[config.mk]
export PLATFORM = asap7
export DESIGN_NAME = heater_ctrl
export DESIGN_NICKNAME = d
export VERILOG_FILES = /design/src/rtl/heater_ctrl.sv
export SDC_FILE = /design/constraint.sdc
export NUM_CORES = 1
export LEC_CHECK = 0
export BUFFER_PORTS_ARGS = -buffer_cell BUFx2_ASAP7_75t_R
export CORE_MARGIN = 2
export CORE_UTILIZATION = 40
export CORNER = BC
export CTS_BUF_LIST = BUFx8_ASAP7_75t_R
export CTS_CLUSTER_SIZE = 28
export DETAILED_ROUTE_END_ITERATION = 12
export GPL_TIMING_DRIVEN = 1
export PLACE_DENSITY = 0.67
export SLEW_MARGIN = 10
export SYNTH_ARGS = -nofsm -noshare
export SYNTH_HDL_FRONTEND = slang
export SYNTH_SLANG_ARGS = --single-unit
[constraint.sdc]
# times in ps, capacitances in fF
create_clock -name clk -period 540 [get_ports clk]
set_clock_uncertainty 15 [all_clocks]
set_input_delay 54 -clock clk [delete_from_list [all_inputs] [get_ports clk]]
set_output_delay 54 -clock clk [all_outputs]
set_load 2 [all_outputs]
[src/rtl/heater_ctrl.sv]
// heater_ctrl: thermostat sequencer with hysteresis, dwell limits and watchdogs.
// A fault latches until err_clear is seen while in FAULT.
module heater_ctrl #(
   parameter int TEMP_W  = 12,
   parameter int MIN_ON  = 50,
   parameter int MIN_OFF = 50,
   parameter int MAX_ON  = 4000,
   parameter int STALE   = 1000
) (
   input  logic              clk,
   input  logic              reset,
   input  logic              enable,
   input  logic [TEMP_W-1:0] temp,
   input  logic              temp_valid,
   input  logic [TEMP_W-1:0] setpoint,
   input  logic [TEMP_W-1:0] hyst,
   input  logic              err_clear,
   output logic              heat_on,
   output logic              error,
   output logic [1:0]        fault_code
);

   localparam int DW = $clog2(MAX_ON + 1);
   localparam int SW = $clog2(STALE + 1);

   localparam logic [DW-1:0] D_SAT = DW'(MAX_ON);
   localparam logic [DW-1:0] D_TMO = DW'(MAX_ON - 1);
   localparam logic [DW-1:0] D_ON  = DW'(MIN_ON - 1);
   localparam logic [DW-1:0] D_OFF = DW'(MIN_OFF - 1);
   localparam logic [SW-1:0] S_SAT = SW'(STALE);
   localparam logic [SW-1:0] S_TMO = SW'(STALE - 1);

   localparam logic [1:0] ST_IDLE  = 2'd0;
   localparam logic [1:0] ST_OFF   = 2'd1;
   localparam logic [1:0] ST_ON    = 2'd2;
   localparam logic [1:0] ST_FAULT = 2'd3;

   localparam logic [1:0] FC_NONE  = 2'b00;
   localparam logic [1:0] FC_TMO   = 2'b01;
   localparam logic [1:0] FC_STALE = 2'b10;

   logic [1:0]        r_state;
   logic [1:0]        r_code;
   logic              r_heat;
   logic              r_err;
   logic              r_cold;
   logic              r_hot;
   logic [DW-1:0]     r_dcnt;
   logic [SW-1:0]     r_scnt;

   logic [1:0]        w_next;
   logic [1:0]        w_code;
   logic              w_run;
   logic              w_stale;
   logic signed [TEMP_W:0] w_thr;
   logic              w_cold;
   logic              w_hot;
   logic              w_flag_clr;
   logic              w_start;

   // Threshold is computed one bit wider so a negative result blocks cold.
   assign w_thr   = $signed({1'b0, setpoint}) - $signed({1'b0, hyst});
   assign w_cold  = !w_thr[TEMP_W] && ($signed({1'b0, temp}) < w_thr);
   assign w_hot   = (temp >= setpoint);

   assign w_run   = (r_state == ST_OFF) || (r_state == ST_ON);
   assign w_stale = (r_scnt == S_TMO) && !temp_valid;

   assign w_flag_clr = (r_state == ST_FAULT) && (w_next == ST_IDLE);
   assign w_start    = (r_state == ST_IDLE) && (w_next == ST_OFF);

   always_comb begin
      w_next = r_state;
      w_code = r_code;
      case (r_state)
         ST_IDLE: begin
            if (enable) w_next = ST_OFF;
         end
         ST_OFF: begin
            if (!enable) begin
               w_next = ST_IDLE;
            end else if (w_stale) begin
               w_next = ST_FAULT;
               w_code = FC_STALE;
            end else if ((r_dcnt >= D_OFF) && r_cold) begin
               w_next = ST_ON;
            end
         end
         ST_ON: begin
            if (!enable) begin
               w_next = ST_IDLE;
            end else if (r_dcnt == D_TMO) begin
               w_next = ST_FAULT;
               w_code = FC_TMO;
            end else if (w_stale) begin
               w_next = ST_FAULT;
               w_code = FC_STALE;
            end else if ((r_dcnt >= D_ON) && r_hot) begin
               w_next = ST_OFF;
            end
         end
         ST_FAULT: begin
            if (err_clear) begin
               w_next = ST_IDLE;
               w_code = FC_NONE;
            end
         end
         default: begin
            w_next = ST_IDLE;
            w_code = FC_NONE;
         end
      endcase
   end

   always_ff @(posedge clk) begin
      if (reset) begin
         r_state <= ST_IDLE;
         r_code  <= FC_NONE;
         r_heat  <= 1'b0;
         r_err   <= 1'b0;
         r_cold  <= 1'b0;
         r_hot   <= 1'b0;
         r_dcnt  <= '0;
         r_scnt  <= '0;
      end else begin
         r_state <= w_next;
         r_code  <= w_code;
         r_heat  <= (w_next == ST_ON);
         r_err   <= (w_next == ST_FAULT);

         if (w_next != r_state) r_dcnt <= '0;
         else if (w_run && (r_dcnt != D_SAT)) r_dcnt <= r_dcnt + 1'b1;

         if (temp_valid || w_start) r_scnt <= '0;
         else if (w_run && (r_scnt != S_SAT)) r_scnt <= r_scnt + 1'b1;

         if (w_flag_clr) begin
            r_cold <= 1'b0;
            r_hot  <= 1'b0;
         end else if (temp_valid) begin
            r_cold <= w_cold;
            r_hot  <= w_hot;
         end
      end
   end

   assign heat_on    = r_heat;
   assign error      = r_err;
   assign fault_code = r_code;

endmodule

Word-level counts from Yosys, hierarchy flattened. Cells that the tools add are included.

Add/sub/neg operators: 3. Multiply operators: 0. Divide/modulo/power cells: 0. Magnitude comparators: 3. Equal/unequal tests: 14. Shift-type cells: 0. Mux-type cells: 16. Bitwise operators: 0. Reduce and logical (&&, ||, !) cells: 19.

Operator list (count): 2-to-1 mux 2 bit (14); less-than comparator 13 bit (1); subtractor 12 x 12 -> 13 bit (1); adder 12 x 1 -> 12 bit (second input constant) (1); == test 12 bit (second input constant) (1); greater-or-equal comparator 12 bit (1); greater-or-equal comparator 12 x 6 -> 1 bit (second input constant) (1); != test 12 bit (second input constant) (1); adder 10 x 1 -> 10 bit (second input constant) (1); == test 10 bit (second input constant) (1); != test 10 bit (second input constant) (1); == test 2 bit (second input constant) (4); logical AND 1 bit (8); case mux 2 bit (4 select lines) (1); != test 2 bit (second input constant) (3); case mux 2 bit (3 select lines) (1); OR reduction 2 bit (3); == test 2 x 1 -> 1 bit (second input constant) (2); zero test 2 bit (2); AND reduction 4 bit (1); nonzero test 3 bit (1); zero test 1 bit (2); logical OR 1 bit (2); != test 2 bit (1).

Register bits after elaboration: 30. Latch bits: 0. Bits in writable memories: 0. ROM bits: 0. Bits of input ports: 41. Memories: 0.

Longest topological paths before layout. Gate-level depths: netlist of run 1.

Word-level depth: 11. Gate-level depth with buffers: 13. Gate-level depth less buffers: 13.

Worst setup path after synthesis of run 1. Ideal clock, no wire load.

Path kind: in2reg. From: input port setpoint[0]. To: register r_cold. Library setup time: 15.3 ps. Arrival time: 304.1 ps. Required time: 509.7 ps. Setup slack: 205.6 ps. Cell stages on the path: 13. Path buffers: 0. Cell sequence: INVx1 NAND2x1 FAx1 INVx1 MAJx2 AO221x2 OA211x2 OR3x2 OR4x1 AO22x2 NAND2x1 AO221x1 AO32x2.

Longest elaborated chain between the ends: 3.

Ends and longest elaborated chain: start: declaration (line 15) `input logic [TEMP_W-1:0] setpoint,`; subtractor 12 x 12 -> 13 bit * (line 62) `assign w_thr = $signed({1'b0, setpoint}) - $signed({1'b0, hyst});`; less-than comparator 13 bit or zero test 1 bit (tied branches) (line 63) `assign w_cold = !w_thr[TEMP_W] && ($signed({1'b0, temp}) < w_thr);`; logical AND 1 bit * (line 63); end signal: assignment (line 141) `r_cold <= w_cold;`; end: declaration (line 46) `logic r_cold;`.

Every way passes the cells marked *; elsewhere a longest branch is shown, timed or not. A chain may end at the register's enable or synchronous reset.

Final worst setup path of run 1. Ends and elaborated chain as after synthesis.

==> impl_results.md, run 1 <==
- DIE AREA: 208.7 um^2
- Number of library cell types mapped by synthesis: 43
- Syn_area_per_cell: 0.1152 um^2
- Grt ovf: 0
- Initial Utilization: 41.04%
- Startpoint type of the worst setup path: input port
- Placed insts: 487
- Hold Path End: fault_code[0]$_SDFFE_PP0P_
- Final Max Slew Viols: 0
- Status: complete, no violations
- CORE AREA: 106.4 um^2
- Setup Viol. Count Final: 0
- Post-CTS sizing: 0
- CTS Sinks: 30
- CTS tree: done
- Die width: 14.45 um
- Largest fanout on the critical path: 4
- FF-to-FF End: r_scnt[8]$_SDFFE_PP0P_
- Rel. slew slack: 78.19%
- Final period util: 59.21%
- Worst slew pin tran: 69.80 ps
- Most frequent cells in the layout: 55 x INVx1, 44 x BUFx2, 31 x NAND2x1
- Routed length on M2: 319 um
- Final HPWL DP: 675.3 um
- Share of cells above drive strength 1: 35.80%
- PortBufs: 44
- Register Area: 8.748 um^2
- YS warnings: 1
- Ports: 45
- # rows: 38
- Mapped Cells: 379
- Crit path DAT: 332 ps
- Vias in the first global route: 3205
- Worst Setup Path Type: in -> reg
- Hold Path Depth: 2
- Root Buffer Master: BUFx8
- Max VDD drop: 2.807 mV
- Max Freq: 3.127 GHz
- Hold Path Class: in -> reg
- CTS Buf Count: 5
- Post-synthesis instance area: 43.65 um^2
- Wire per inst: 1.628 um
- Reg2reg path depth: 8
- Pleak: 30.52 nW
- Nets: 460
- Seq cells post-synth: 30
- Total Wirelength: 806 um
- Worst-path clk slew: 10 ps
- Hold Buf Count CTS: 0
- DRC: 0
- Total track usage: 4.588%
- Area occupied by multi-input gates: 31.36 um^2
- Max clock buf depth: 2
- Fill cell count: 584
- CTS HTree Levels: 2
- Area Overhead vs Synth: 12.76%
- DR vias: 3356
- Post-synth ARST share: 0%
- Clock Latency Late Sink: 36 ps
- Reg2Reg Setup Slack: 225 ps
- Min Tclk post-route: 319.8 ps
- Seq/Total Area, Yosys: 20.04%
- Routed M3 length: 382 um
- DR WL M4: 61 um
- Crit-path cells: BUFx2, INVx1, NAND2x1, FAx1, INVx1, MAJx2, AO221x2, OA211x2, OR3x2, OR4x1, AO22x2, NAND2x1, AO221x1, AO32x2
- DIE HEIGHT: 14.45 um
- Hold Fails Final Rpt: 0
- Setup TNS: 0 ps
- Antenna cells: 0
- Vias per inst: 6.780
- CP endpoint kind: flop
- Commonest non-fill, non-tap cell in the layout: INVx1
- RSZ-0062 raised after global routing: no
- Power Density: 5411 nW/um^2
- Hold Path Origin: reset
- First-pass GRT wire length: 1.334 mm
- Finished Layout Cells: 495
- Mapped Nets: 421
- Largest net degree at the start of global routing: 13
- Top_reg_cell synth: DFFHQNx1
- Post-CTS Setup Bufs: 0
- Post-DRT Antenna Nets: 0
- Worst path required time: 552 ps
- 1st-iter DRT viols: 61
- Pre-antenna DRT Iters: 2
- Slowest stage delay, CP: 31 ps
- GP Congestion: 0.5158
- R2R Path Start: r_state[0]$_SDFF_PP0_
- Critical-path top delay cell: OA211x2
- Final Util: 46.27%
- Max capacitance violation total: 0
[cells in the mapped netlist, types with 3 or more instances]
library cell  count  area (um^2)
AND2x2           16        1.400
AND3x1           30        2.624
AND4x1           10        1.021
AO211x2           3       0.6998
AO21x1           17        1.487
AO221x1           8        1.166
AO22x1            5       0.6561
AO31x2            4       0.9331
AOI21x1           8       0.9331
AOI22x1           3       0.4374
BUFx2             7       0.5103
BUFx3             4       0.3499
DFFHQNx1         30        8.748
INVx1            54        2.362
INVx2             3       0.1750
MAJx2            17        2.231
NAND2x1          31        2.712
NOR2x1            7       0.6124
OA211x2          13        1.516
OA21x2            8       0.8165
OAI21x1          12        1.400
OR2x2             9       0.7873
OR3x1            28        2.449
OR4x1             9       0.9185
OR5x1             3       0.3499
XNOR2x2          13        2.085
XOR2x2            6       0.9623
[cell families after synthesis]
logic type | Yosys count | synth area share [%]
AND/OR/NAND/NOR | 149 | 31.36
AO/OA/AOI/OAI | 93 | 27.52
buffers and inverters | 69 | 8.116
flip-flops | 30 | 20.04
XOR/XNOR | 20 | 7.381
adder cells (fa/ha/maj) | 18 | 5.578
[worst max-delay path by stage]
| stage | cells past startpoint | slack (ps) | end | from |
|---|---|---|---|---|
| after floorplan | 13 | 206 | r_cold$_SDFFE_PP0P_ | setpoint[0] |
| after global placement | 14 | 181 | r_cold$_SDFFE_PP0P_ | setpoint[0] |
| after detailed placement | 14 | 179 | r_cold$_SDFFE_PP0P_ | setpoint[0] |
| after CTS | 14 | 221 | r_cold$_SDFFE_PP0P_ | setpoint[0] |
| after global routing | 14 | 214 | r_cold$_SDFFE_PP0P_ | setpoint[0] |
| final | 14 | 220 | r_cold$_SDFFE_PP0P_ | setpoint[0] |
[final cells by class]
class                      count  share of cell area [%]
tap                           76                   4.502
timing repair buffer          44                   6.517
clock inverter                 2                  0.2073
inverter                      57                   5.154
sequential                    30                   17.77
clock buffer                   6                   2.133
multi-input combinational    280                   63.71
[flip-flops by register name (all words and copies together), names as in the netlist]
name / flops
fault_code: 2
r_cold: 1
r_hot: 1
r_state: 2
heat_on: 1
error: 1
r_scnt: 10
r_dcnt: 12
[layer usage]
metal,vias up,part of all wire (%),GRT usage (%)
M7,-,0,0
M6,0,0,0
M5,0,5.3,1.949
M4,29,7.6,1.868
M3,110,47,9.103
M2,1789,40,9.481
M1,1428,-,-
[critical path, delay by kind of cell]
family / cells / cell delay, ps
adders and majority gates: 2 / 41
buffers and inverters: 3 / 41
AOI/OAI and AO/OA: 5 / 120
and+or+nand+nor: 4 / 74
[power by group]
part           total (mW)  internal, mW  switching (mW)
combinational      0.0980        0.0494          0.0486
clock              0.0813        0.0510          0.0303
sequential         0.0870        0.0854         0.00167
total               0.266         0.186          0.0805
[metrics by stage]
stage	setup slack (ps)	instance area, um^2	power [mW]	hold WS (ps)
2_1_floorplan	205.6	43.65	0.1731	28.64
3_3_place_gp	180.8	48.07	0.1870	31.03
3_5_place_dp	178.7	48.07	0.1876	32.08
4_1_cts	220.8	49.22	0.2676	16.79
5_1_grt	214.3	49.22	0.2743	17.11
6_report	220.2	49.22	0.2663	17.10
(Power assumes the default switching activity.)
==> run 2: changes to the inputs <==
clock period = 310 ps   (was 540 ps; I/O delays follow)
==> impl_results.md, run 2 (synthesis gave the netlist of run 1 again) <==
- Status: complete, no violations
- Max clock buf depth: 2
- First-pass GRT wire length: 1.386 mm
- Startpoint type of the worst setup path: flop
- Post-CTS Setup Bufs: 0
- Antenna cells: 0
- Max reg flops: 12
- GP Congestion: 0.5205
- Final Cell Area: 50.77 um^2
- Rel. slew slack: 84.14%
- Area Overhead vs Synth: 16.30%
- Final HPWL DP: 716.6 um
- Hold Path Origin: temp_valid
- Final period util: 92.27%
- DIE AREA: 208.7 um^2
- Crit path DAT: 302 ps
- Setup ws final: 23.95 ps
- Hold Path End: r_hot$_SDFFE_PP0P_
- Ports: 45
- Post-CTS sizing: 0
- Register bank with the most flops: r_dcnt
- Wire per inst: 1.617 um
- Post-DRT Antenna Nets: 0
- FF-to-FF End: r_dcnt[6]$_SDFFE_PP0P_
- Most frequent cells in the layout: 53 x INVx1, 45 x BUFx2, 30 x NAND2x1, 30 x AND3x1, 30 x DFFHQNx1
- DR vias: 3420
- Vias in the first global route: 3242
- Grt ovf: 0
- Root Buffer Master: BUFx8
- Final Max Slew Viols: 0
- PortBufs: 44
- CORE AREA: 106.4 um^2
- Commonest non-fill, non-tap cell in the layout: INVx1
- # rows: 38
- Share of cells above drive strength 1: 38.99%
- Hold Path Depth: 3
- Worst slew pin tran: 50.76 ps
- Placed Area: 49.63 um^2
- Total track usage: 4.721%
- Total Wirelength: 828 um
- Clock Latency Late Sink: 35 ps
- Worst Setup Path Type: reg -> reg
- Setup Viol. Count Final: 0
- Biggest registers after layout: r_dcnt x12, r_scnt x10
- DRC: 0
- Reg2Reg Setup Slack: 24 ps
- Max Freq: 3.496 GHz
- Initial Utilization: 41.04%
- Reg2reg path depth: 10
- Min Tclk post-route: 286.0 ps
- Largest fanout on the critical path: 7
- Nets: 477
- 1st-iter DRT viols: 66
- Placed insts: 503
- CTS tree: done
- WHS: 1.018 ps
- Hold Path Class: in -> reg
- Die width: 14.45 um
- CP endpoint kind: flop
- Pre-antenna DRT Iters: 2
- Worst-path clk slew: 11 ps
- Total Power: 464.2 uW
- Finished Layout Cells: 512
- Largest net degree at the start of global routing: 12
- Vias per inst: 6.680
- Power Density: 9143 nW/um^2
- Pleak: 32.27 nW
- DIE HEIGHT: 14.45 um
- R2R Path Start: r_scnt[8]$_SDFFE_PP0P_
- Hold Fails Final Rpt: 0
- CTS Buf Count: 5
- Max capacitance violation total: 0
- RSZ-0062 raised after global routing: no
- Hold Buf Count CTS: 1
- CTS HTree Levels: 2
- CTS Sinks: 30
- Max VDD drop: 4.996 mV
- Setup slack after placement: -15.58 ps
- Worst path required time: 326 ps
run 2: changes by cell type in the layout (fill, tap and decap cells not counted):
cell	delta
BUFx3	+15
INVx1	-2
BUFx2	+1
BUFx6f	+1
BUFx8	-1
INVx2	+1
INVx3	+1
INVx4	+1
NAND2x1	-1
NAND2x2	+1
run 2: power by group:
| part | switching (mW) | internal (mW) | leakage (nW) | total, mW |
|---|---|---|---|---|
| logic | 0.0888 | 0.0928 | 26.5 | 0.182 |
| registers | 0.00150 | 0.149 | 4.94 | 0.150 |
| clock network | 0.0559 | 0.0765 | 0.875 | 0.132 |
run 2: worst max-delay path by stage:
stage | slack, ps | endpoint | start
2_1_floorplan | 1 | r_cold$_SDFFE_PP0P_ | setpoint[0]
3_3_place_gp | -13 | r_cold$_SDFFE_PP0P_ | setpoint[0]
3_5_place_dp | -16 | r_cold$_SDFFE_PP0P_ | setpoint[0]
4_1_cts | 23 | r_dcnt[1]$_SDFFE_PP0P_ | r_scnt[8]$_SDFFE_PP0P_
5_1_grt | 15 | r_dcnt[6]$_SDFFE_PP0P_ | r_scnt[8]$_SDFFE_PP0P_
6_report | 24 | r_dcnt[6]$_SDFFE_PP0P_ | r_scnt[8]$_SDFFE_PP0P_
run 2: layer usage:
layer / track usage (%) / wire (um)
M3: 9.645 / 399
M6: 0 / 0
M5: 1.758 / 41
M2: 9.758 / 331
M4: 1.793 / 55
M7: 0 / 0
run 2: cell type report:
type,instances,area (um^2)
Fill cell,577,55.61
Multi-Input combinational cell,280,31.42
Sequential cell,30,8.748
Timing Repair Buffer,61,4.739
Inverter,57,2.581
Tap cell,76,2.216
Clock buffer,5,0.8748
Clock inverter,3,0.1895
run 2: stage by stage:
stage / setup TNS (ps) / util, %
6_report: 0 / 47.72
5_1_grt: 0 / 47.72
4_1_cts: 0 / 47.72
3_5_place_dp: -15.58 / 46.66
3_3_place_gp: -13.49 / 46.66
2_1_floorplan: 0 / -
run 2: critical path: stages, from the launching register on:
cell and delay (ps):
DFFHQNx1 47, OR4x1 30, OR3x1 24, OR3x1 28, OA211x2 32, OAI22x1 11, AO21x1 22, OAI21x1 8
OA211x2 35, BUFx6f 18, AND3x1 11
==> run 3: changes to the inputs <==
HOLD_SLACK_MARGIN = 5.0   (was not set)
PLACE_DENSITY = not set   (was 0.67)
==> impl_results.md, run 3 (synthesis gave the netlist of run 1 again) <==
- Grt ovf: 0
- Max capacitance violation total: 0
- Hold Path Class: in -> reg
- CP endpoint kind: flop
- Max Freq: 3.484 GHz
- Antenna cells: 0
- DIE HEIGHT: 14.45 um
- Setup Viol. Count Final: 0
- Largest net degree at the start of global routing: 12
- Pleak: 32.83 nW
- Hold Path Origin: reset
- Setup TNS: 0 ps
- DR vias: 3481
- Area Overhead vs Synth: 17.07%
- First-pass GRT wire length: 1.394 mm
- Worst slew pin tran: 49.24 ps
- Rel. slew slack: 84.61%
- Largest fanout on the critical path: 10
- Placed insts: 507
- Post-CTS Setup Bufs: 0
- Vias in the first global route: 3225
- PortBufs: 44
- Status: complete, no violations
- Pre-antenna DRT Iters: 3
- Final Max Slew Viols: 0
- RSZ-0062 raised after global routing: no
- Ports: 45
- Most frequent cells in the layout: 55 x INVx1, 46 x BUFx2, 30 x NAND2x1, 30 x AND3x1, 30 x DFFHQNx1
- Post-CTS sizing: 0
- DR WL M4: 44 um
- Commonest non-fill, non-tap cell in the layout: INVx1
- Crit path DAT: 304 ps
- Biggest registers after layout: r_dcnt x12, r_scnt x10
- GP Congestion: 0.5182
- Power Density: 9052 nW/um^2
- Total Wirelength: 846 um
- Max reg flops: 12
- CTS tree: done
- Wire per inst: 1.636 um
- Initial Utilization: 41.04%
- Routed length on M2: 342 um
- DIE AREA: 208.7 um^2
- Hold Fails Final Rpt: 0
- CTS Sinks: 30
- Nets: 482
- Final period util: 92.59%
- 1st-iter DRT viols: 99
- CP startpoint: r_dcnt[2]$_SDFFE_PP0P_
- CORE AREA: 106.4 um^2
- Clock Latency Late Sink: 36 ps
- Share of cells above drive strength 1: 39.23%
- Max VDD drop: 5.144 mV
- Startpoint type of the worst setup path: flop
- Register bank with the most flops: r_dcnt
- Die width: 14.45 um
- Min Tclk post-route: 287.0 ps
- # rows: 38
- R2R Path Start: r_dcnt[2]$_SDFFE_PP0P_
- Total track usage: 4.828%
- Worst-path clk slew: 10 ps
- Post-DRT Antenna Nets: 0
- CTS HTree Levels: 2
- CTS Buf Count: 5
- Worst Setup Path Type: reg -> reg
- Vias per inst: 6.733
- Final HPWL DP: 724.9 um
- Worst path required time: 327 ps
- Finished Layout Cells: 517
- Max clock buf depth: 2
- Routed M3 length: 406 um
- Root Buffer Master: BUFx8
- Fill cell count: 596
- DRC: 0
run 3: cell types whose count changed in the layout (fill, tap and decap cells not counted), sizes merged:
cell | previous run | this run
BUF | 66 | 71
run 3: final cells by class:
cell class                 count  area, um^2  share of cell area (%)
sequential                    30       8.748                   17.12
clock inverter                 3      0.1604                  0.3138
multi-input combinational    280       31.42                   61.48
clock buffer                   5      0.8748                   1.712
tap                           76       2.216                   4.337
timing repair buffer          66       5.103                   9.986
inverter                      57       2.581                   5.050
run 3: worst paths after layout:
kind / to / slack [ps] / cells past startpoint
min: fault_code[0]$_SDFFE_PP0P_ / 6 / 3
max reg2reg: r_dcnt[8]$_SDFFE_PP0P_ / 23 / 9
max: r_dcnt[8]$_SDFFE_PP0P_ / 23 / 9
min reg2reg: fault_code[0]$_SDFFE_PP0P_ / 30 / 2
run 3: layer usage:
| metal | vias to the layer above | track usage [%] | share of wire [%] |
|---|---|---|---|
| M7 | - | 0 | 0 |
| M6 | 0 | 0 | 0 |
| M5 | 0 | 2.236 | 6.3 |
| M4 | 32 | 1.494 | 5.2 |
| M3 | 108 | 9.630 | 48 |
| M2 | 1869 | 10.17 | 40 |
| M1 | 1472 | - | - |
run 3: power by group:
| group | leakage, nW | internal, mW | switching (mW) |
|---|---|---|---|
| clock network | 0.843 | 0.0759 | 0.0548 |
| registers | 4.94 | 0.149 | 0.00132 |
| logic | 27.1 | 0.0928 | 0.0891 |
run 3: worst max-delay path, stage by stage (launching register included):
cell,delay (ps)
DFFHQNx1,46
OR5x1,37
OR5x1,42
OA211x2,32
OAI22x1,11
AO21x1,22
OAI21x1,8
OA211x2,37
BUFx3,20
AND3x1,11
run 3: repair_timing:
action / 4_1_cts / 5_1_grt
setup endpoints to repair: 0 / 0
hold buffers: 2 / 0
endpoints found under the hold margin: 4 / 0
run 3: stage by stage:
| stage | area (um^2) | hold WS, ps | power, mW | setup slack, ps | util (%) |
|---|---|---|---|---|---|
| 6_report | 51.10 | 5.516 | 0.4626 | 22.97 | 48.04 |
| 5_1_grt | 51.10 | 7.068 | 0.4766 | 14.97 | 48.04 |
| 4_1_cts | 51.10 | 5.967 | 0.4646 | 21.99 | 48.04 |
| 3_5_place_dp | 49.92 | 29.98 | 0.3358 | -15.38 | 46.93 |
| 3_3_place_gp | 49.92 | 30.27 | 0.3347 | -14.24 | 46.93 |
| 2_1_floorplan | 43.75 | 18.53 | 0.3019 | 1.122 | - |
